### config.mk
export PLATFORM = asap7
export DESIGN_NAME = fp32_add_sub
export DESIGN_NICKNAME = d
export VERILOG_FILES = /design/src/rtl/fp32_pkg.sv /design/src/rtl/fp_lzc24.sv /design/src/rtl/fp32_add_sub.sv
export SDC_FILE = /design/constraint.sdc
export NUM_CORES = 1
export LEC_CHECK = 0
export BUFFER_PORTS_ARGS = -buffer_cell BUFx4_ASAP7_75t_R
export CAP_MARGIN = 30
export CORE_MARGIN = 1.5
export CORE_UTILIZATION = 40
export CORNER = BC
export CTS_CLUSTER_SIZE = 14
export DETAILED_ROUTE_END_ITERATION = 7
export PLACE_DENSITY = 0.68
export SYNTH_ARGS = -nofsm -noshare
export SYNTH_HDL_FRONTEND = slang
export SYNTH_SLANG_ARGS = --single-unit
### constraint.sdc
# times in ps, capacitances in fF
create_clock -name clk -period 1325 [get_ports clk]
set_clock_uncertainty 10 [all_clocks]
set_input_delay 331.25 -clock clk [delete_from_list [all_inputs] [get_ports clk]]
set_output_delay 331.25 -clock clk [all_outputs]
set_load 0.5 [all_outputs]
### src/rtl/fp32_pkg.sv
// Shared constants, round-mode encoding, flag-vector layout and result
// record for the binary32 add/sub path.
package fp32_pkg;

  localparam int BIAS = 127;
  localparam logic [7:0] EXP_MAX = 8'hFF;
  localparam logic [7:0] EXP_MAX_FINITE = 8'(2 * BIAS);
  localparam logic [22:0] QNAN_FRAC = 23'h400000;
  localparam logic [22:0] FRAC_ONES = 23'h7FFFFF;

  typedef enum logic [1:0] {
    RNE = 2'b00,
    RZ  = 2'b01,
    RUP = 2'b10,
    RDN = 2'b11
  } round_mode_e;

  localparam int FLAG_ZERO      = 0;
  localparam int FLAG_INEXACT   = 1;
  localparam int FLAG_UNDERFLOW = 2;
  localparam int FLAG_OVERFLOW  = 3;
  localparam int FLAG_INVALID   = 4;
  localparam int NUM_FLAGS      = 5;

  typedef struct packed {
    logic        sign;
    logic [7:0]  exp;
    logic [22:0] frac;
  } fp32_t;

endpackage

### src/rtl/fp_lzc24.sv
// Leading-zero counter over a 24-bit significand; an all-zero input
// reports 24 so the caller can shift bits below the field into place.
module fp_lzc24 (
  input  logic [23:0] din,
  output logic [4:0]  count
);

  // Scan upward so the most significant set bit decides the final count.
  always_comb begin
    count = 5'd24;
    for (int i = 0; i < 24; i++) begin
      if (din[i]) count = 5'(23 - i);
    end
  end

endmodule

### src/rtl/fp32_add_sub.sv
// Binary32 adder/subtractor: combinational align/add/normalize/round with
// special-case override, followed by one output register stage.
module fp32_add_sub
  import fp32_pkg::*;
#(
  parameter int EW = 8,
  parameter int MW = 23
) (
  input  logic          clk,
  input  logic          rst,
  input  logic          Sx,
  input  logic [EW-1:0] Ex,
  input  logic [MW-1:0] Mx,
  input  logic          Sy,
  input  logic [EW-1:0] Ey,
  input  logic [MW-1:0] My,
  input  logic          sub,
  input  logic          EOP,
  input  logic [1:0]    roundMode,
  output logic          Sz,
  output logic [EW-1:0] Ez,
  output logic [MW-1:0] Mz_final,
  output logic          invalid_flag,
  output logic          overflow_flag,
  output logic          underflow_flag,
  output logic          inexact_flag,
  output logic          zero_flag
);

  round_mode_e rm;
  logic sy_eff, x_zero, x_inf, x_nan, y_zero, y_inf, y_nan;
  logic x_ge, sign_big;
  logic [7:0] ea, eb, diff;
  logic [23:0] ma, mb;
  logic [49:0] b_wide;
  logic [26:0] a_ext, b_ext;
  logic [27:0] sum;
  logic [4:0] lzc;
  logic [26:0] norm;
  logic [23:0] m_pre;
  logic g, st, round_up, inexact;
  logic [24:0] m_rnd;
  logic [22:0] frac_rnd;
  logic signed [9:0] e_norm, e_fin;
  fp32_t res_n;
  logic [NUM_FLAGS-1:0] flags_n;

  assign rm     = round_mode_e'(roundMode);
  assign sy_eff = Sy ^ sub;
  assign x_zero = (Ex == 8'h00);
  assign y_zero = (Ey == 8'h00);
  assign x_inf  = (Ex == EXP_MAX) && (Mx == '0);
  assign y_inf  = (Ey == EXP_MAX) && (My == '0);
  assign x_nan  = (Ex == EXP_MAX) && (Mx != '0);
  assign y_nan  = (Ey == EXP_MAX) && (My != '0);

  // Operand A is always the larger magnitude, so subtraction never goes negative.
  assign x_ge     = {Ex, Mx} >= {Ey, My};
  assign sign_big = x_ge ? Sx : sy_eff;
  assign ea       = x_ge ? Ex : Ey;
  assign eb       = x_ge ? Ey : Ex;
  assign ma       = {1'b1, (x_ge ? Mx : My)};
  assign mb       = {1'b1, (x_ge ? My : Mx)};
  assign diff     = ea - eb;

  // B carries guard and round bits, plus a sticky LSB that ORs everything shifted past them.
  assign b_wide = {mb, 26'b0} >> diff;
  assign b_ext  = (diff >= 8'd26) ? {26'b0, 1'b1} : {b_wide[49:24], |b_wide[23:0]};
  assign a_ext  = {ma, 3'b000};
  assign sum    = EOP ? ({1'b0, a_ext} - {1'b0, b_ext}) : ({1'b0, a_ext} + {1'b0, b_ext});

  fp_lzc24 u_lzc (
    .din   (sum[26:3]),
    .count (lzc)
  );

  always_comb begin
    norm = sum[26:0] << lzc;
    if (sum[27]) begin
      m_pre  = sum[27:4];
      g      = sum[3];
      st     = |sum[2:0];
      e_norm = $signed({2'b00, ea}) + 10'sd1;
    end else begin
      m_pre  = norm[26:3];
      g      = norm[2];
      st     = |norm[1:0];
      e_norm = $signed({2'b00, ea}) - $signed({5'b00000, lzc});
    end

    inexact = g | st;
    case (rm)
      RNE:     round_up = g & (st | m_pre[0]);
      RZ:      round_up = 1'b0;
      RUP:     round_up = inexact & ~sign_big;
      default: round_up = inexact & sign_big;
    endcase

    // A rounding carry leaves 1.000..0, so the fraction is zero and the exponent bumps.
    m_rnd = {1'b0, m_pre} + {24'b0, round_up};
    if (m_rnd[24]) begin
      frac_rnd = m_rnd[23:1];
      e_fin    = e_norm + 10'sd1;
    end else begin
      frac_rnd = m_rnd[22:0];
      e_fin    = e_norm;
    end
  end

  // Specials take precedence, then zero operands, then finite result classification.
  always_comb begin
    res_n                 = {sign_big, e_fin[7:0], frac_rnd};
    flags_n               = '0;
    flags_n[FLAG_INEXACT] = inexact;
    if (x_nan) begin
      res_n                 = {Sx, EXP_MAX, Mx | QNAN_FRAC};
      flags_n               = '0;
      flags_n[FLAG_INVALID] = 1'b1;
    end else if (y_nan) begin
      res_n                 = {Sy, EXP_MAX, My | QNAN_FRAC};
      flags_n               = '0;
      flags_n[FLAG_INVALID] = 1'b1;
    end else if (x_inf && y_inf && EOP) begin
      res_n                 = {1'b1, EXP_MAX, QNAN_FRAC};
      flags_n               = '0;
      flags_n[FLAG_INVALID] = 1'b1;
    end else if (x_inf) begin
      res_n   = {Sx, EXP_MAX, 23'h0};
      flags_n = '0;
    end else if (y_inf) begin
      res_n   = {sy_eff, EXP_MAX, 23'h0};
      flags_n = '0;
    end else if (x_zero && y_zero) begin
      res_n              = {((Sx == sy_eff) ? Sx : (rm == RDN)), 8'h00, 23'h0};
      flags_n            = '0;
      flags_n[FLAG_ZERO] = 1'b1;
    end else if (x_zero) begin
      res_n   = {sy_eff, Ey, My};
      flags_n = '0;
    end else if (y_zero) begin
      res_n   = {Sx, Ex, Mx};
      flags_n = '0;
    end else if (sum == '0) begin
      res_n              = {(rm == RDN), 8'h00, 23'h0};
      flags_n            = '0;
      flags_n[FLAG_ZERO] = 1'b1;
    end else if (e_norm <= 10'sd0) begin
      res_n                   = {sign_big, 8'h00, 23'h0};
      flags_n                 = '0;
      flags_n[FLAG_UNDERFLOW] = 1'b1;
      flags_n[FLAG_ZERO]      = 1'b1;
    end else if (e_fin >= 10'sd255) begin
      flags_n                = '0;
      flags_n[FLAG_OVERFLOW] = 1'b1;
      if (rm == RNE || (rm == RUP && !sign_big) || (rm == RDN && sign_big))
        res_n = {sign_big, EXP_MAX, 23'h0};
      else
        res_n = {sign_big, EXP_MAX_FINITE, FRAC_ONES};
    end
  end

  always_ff @(posedge clk) begin
    if (rst) begin
      Sz             <= 1'b0;
      Ez             <= '0;
      Mz_final       <= '0;
      invalid_flag   <= 1'b0;
      overflow_flag  <= 1'b0;
      underflow_flag <= 1'b0;
      inexact_flag   <= 1'b0;
      zero_flag      <= 1'b0;
    end else begin
      Sz             <= res_n.sign;
      Ez             <= res_n.exp;
      Mz_final       <= res_n.frac;
      invalid_flag   <= flags_n[FLAG_INVALID];
      overflow_flag  <= flags_n[FLAG_OVERFLOW];
      underflow_flag <= flags_n[FLAG_UNDERFLOW];
      inexact_flag   <= flags_n[FLAG_INEXACT];
      zero_flag      <= flags_n[FLAG_ZERO];
    end
  end

endmodule

==> impl_metrics.env <==
export IMPL_synth_cell_types=54
export IMPL_overflow=0
export IMPL_io_pins=107
export IMPL_async_flop_share_pct=0
export IMPL_clk_pin_slew_ps=16
export IMPL_dieArea_um2=767
export IMPL_num_rows=90
export IMPL_slowest_delay_ps=31
export IMPL_fin_crit_ps=1311
export IMPL_worstHoldPathType="primary input to flop"
export IMPL_crit_slowest_cell="AO221x1"
export IMPL_p_sw_share_pct=45.7
export IMPL_p_comb_share_pct=88.4
export IMPL_synth_xor_area_share_pct=6.92
export IMPL_cellLeakagePower_nw=207
export IMPL_yosys_warnings=1
export IMPL_worst_path_most_repeated_cell="BUFx3"
export IMPL_cts_sinks=37
export IMPL_maxSlewViolCount=0
export IMPL_required_ps=1343
export IMPL_hold_viol_final=0
export IMPL_vdd_drop_max_mv=1.44
export IMPL_syn_inst=2225
export IMPL_nets=2719
export IMPL_ant_nets=0
export IMPL_track_usage_pct=12.5
export IMPL_setup_ws_ps=14.3
export IMPL_io_buffers=106
export IMPL_maxSlewHeadroom_pct=50.3
export IMPL_finalSetupTns_ps=0
export IMPL_synth_compound_area_share_pct=47.1
export IMPL_fmax_mhz=763
export IMPL_place_ws_ps=-28.5
export IMPL_synth_comb_area_leader="compound AO/OA/AOI/OAI gates"
export IMPL_critPathCaptureType="flop"
export IMPL_crit_path_max_fanout=12
export IMPL_rsz0062_at_grt="no"
export IMPL_wl_um=8390
export IMPL_initial_core_util_pct=40.8
export IMPL_drcViolationCount=0
export IMPL_start_kind="primary input"
export IMPL_holdPathEnd="Mz_final[18]"
export IMPL_synth_seq_cells=37
export IMPL_firstDrtPassIters=4
export IMPL_maxCapViolCount=0
export IMPL_wl_per_cell_um=2.97
export IMPL_seqPwrFrac_pct=6.3
export IMPL_coreArea_um2=598
export IMPL_synth_adder_area_share_pct=2.05
export IMPL_whs_ps=295
export IMPL_grt_max_degree=53
export IMPL_cts_root_buf="BUFx8"
export IMPL_dieWidth_um=27.7
export IMPL_cp_arrival_ps=1329
export IMPL_seq_area_frac_synth_pct=4.42
export IMPL_htreeDepth=2
export IMPL_cts_path_max_buffers=2
export IMPL_report_final_setup_viol=0
export IMPL_path_class="primary input to flop"
export IMPL_worst_slew_pin_slew_ps=159
export IMPL_worstHoldStart="rst"
export IMPL_fin_crit_sh_pct=98.9
export IMPL_gp_congestion=0.654
export IMPL_min_path_cells=2
export IMPL_tritoncts="done"
export IMPL_die_h_um=27.7
export IMPL_grt_pass1_wl_um=12300
export IMPL_post_dp_hpwl_um=7000
export IMPL_dr_total_vias=25613
export IMPL_p_clk_share_pct=5.2
export IMPL_synth_ff_type="DFFHQNx1"
export IMPL_drtIter0Drc=818
export IMPL_ctsHoldBuffers=0
export IMPL_utilization_pct=49.0
export IMPL_netlist_area_um2=244
export IMPL_syn2layout_area_growth_pct=20.2
export IMPL_vias_per_cell=9.06
export IMPL_p_switching_mw=0.450
export IMPL_synth_simple_gate_area_share_pct=31.0
export IMPL_synth_nets=2297
export IMPL_avgSynthCellArea_um2=0.110
export IMPL_power_internal_mw=0.535
export IMPL_run_status="complete, no violations"
export IMPL_antenna_cells=0
export IMPL_drive_gt1_share_pct=50.0
export IMPL_power_density_nw_per_um2=3360
export IMPL_grt_pass1_vias=22192
export IMPL_cts_made_buffers=5
==> routing by layer <==
metal	global-route usage [%]	share of wire, %	wire length (µm)	vias to the layer above
M7	0	0	0	-
M6	0	0.31	26	0
M5	3.30	4.6	388	24
M4	3.49	16	1360	369
M3	26.0	48	4050	2479
M2	27.6	31	2570	13512
M1	-	-	-	9229
==> logic make-up after synthesis <==
group | count (synthesis)
AOI/OAI and AO/OA | 914
and+or+nand+nor | 801
buffers and inverters | 331
xor gates and xnor gates | 105
adders and majority gates | 37
DFF | 37
==> flip-flops by register name, indices dropped and copies added, names as in the netlist <==
signal and count:
Mz_final 23, Ez 8, Sz 1, inexact_flag 1, invalid_flag 1, overflow_flag 1
underflow_flag 1, zero_flag 1
==> synthesized netlist by cell type, types with 4 or more instances <==
cell type | instances | area, µm²
AO21x1 | 234 | 20.5
AND2x2 | 166 | 14.5
INVx1 | 155 | 6.78
NAND2x1 | 154 | 13.5
BUFx2 | 137 | 9.99
OA21x2 | 132 | 13.5
AND3x1 | 126 | 11.0
OA211x2 | 98 | 11.4
OR3x1 | 94 | 8.22
AOI21x1 | 84 | 9.80
XNOR2x2 | 81 | 13.0
AO221x1 | 61 | 8.89
AO211x2 | 54 | 12.6
OR2x2 | 53 | 4.64
NOR2x1 | 51 | 4.46
OAI21x1 | 50 | 5.83
OR4x1 | 39 | 3.98
AO22x1 | 38 | 4.99
AND4x1 | 37 | 3.78
DFFHQNx1 | 37 | 10.8
MAJx2 | 35 | 4.59
AOI211x1 | 32 | 5.60
BUFx3 | 24 | 2.10
AO32x1 | 23 | 2.68
AOI22x1 | 22 | 3.21
OR5x1 | 22 | 2.57
AND5x1 | 21 | 2.45
NAND3x1 | 21 | 3.37
XOR2x2 | 21 | 3.37
AO31x2 | 17 | 3.97
AOI221x1 | 10 | 2.04
OA31x2 | 10 | 2.19
AO222x2 | 9 | 1.57
OA22x2 | 9 | 1.31
OAI22x1 | 9 | 1.31
BUFx6f | 8 | 1.17
NOR3x1 | 7 | 1.12
OA33x2 | 7 | 1.02
OA222x2 | 6 | 1.05
BUFx4f | 4 | 0.467
==> area by class of cell <==
cell class / count / area, µm²
Sequential cell: 37 / 10.8
Timing Repair Buffer: 589 / 55.8
Clock buffer: 7 / 1.55
Multi-Input combinational cell: 1857 / 213
Clock inverter: 1 / 0.117
Fill cell: 2988 / 305
Inverter: 157 / 6.93
Tap cell: 180 / 5.25
==> per-stage QoR <==
step | total power [mW] | instance area (µm²) | std cells
2_1_floorplan | 0.673 | 245 | 2225
3_3_place_gp | 0.910 | 290 | 2809
6_report | 0.984 | 293 | 2828
3_5_place_dp | 0.916 | 290 | 2809
5_1_grt | 1.01 | 293 | 2828
4_1_cts | 0.969 | 292 | 2817
==> layout by cell type (no fill, tap or decap), drive strengths merged, types with 10 or more instances in the layout <==
cell type	instances
AOI22	22
AND2	167
OR5	22
AND4	37
AOI221	10
XNOR2	84
INV	158
BUF	596
DFFHQN	37
NAND2	156
OR2	53
OA21	132
AO22	38
OA31	10
AO21	236
NAND3	21
AO32	24
NOR2	51
AO211	54
AND3	129
AO31	17
OR3	95
AO221	61
OR4	39
AOI211	32
AOI21	84
MAJ	35
OA211	98
XOR2	21
AND5	24
OAI21	50
==> timing repair <==
item,4_1_cts,5_1_grt
setup buffers,0,9
setup endpoints to repair,0,26
resized for setup,0,13
==> worst max-delay path: cells and delay by family <==
kind                       cells  cell delay [ps]
AOI/OAI and AO/OA             15              318
xor gates and xnor gates       3               69
adders and majority gates      2               31
buffers and inverters         14              216
and+or+nand+nor               18              344
==> worst max path at each step <==
stage / start / to / depth (start not counted)
after floorplan: Ex[1] / Mz_final[10] / 46
after global placement: Ey[7] / Mz_final[16] / 44
after detailed placement: Ey[7] / Mz_final[21] / 41
after CTS: Ey[0] / Mz_final[21] / 44
after global routing: Ey[0] / Mz_final[6] / 52
final: Ey[0] / Mz_final[4] / 52
==> power by group through the flow <==
stage | Clock (mW) | Combinational (mW) | Sequential (mW)
after detailed placement | 0 | 0.852 | 0.0639
after global placement | 0 | 0.847 | 0.0639
after CTS | 0.0515 | 0.855 | 0.0625
after floorplan | 0 | 0.610 | 0.0625
final | 0.0513 | 0.871 | 0.0625
after global routing | 0.0529 | 0.892 | 0.0628
No activity file was read; power rests on OpenSTA's default activity.
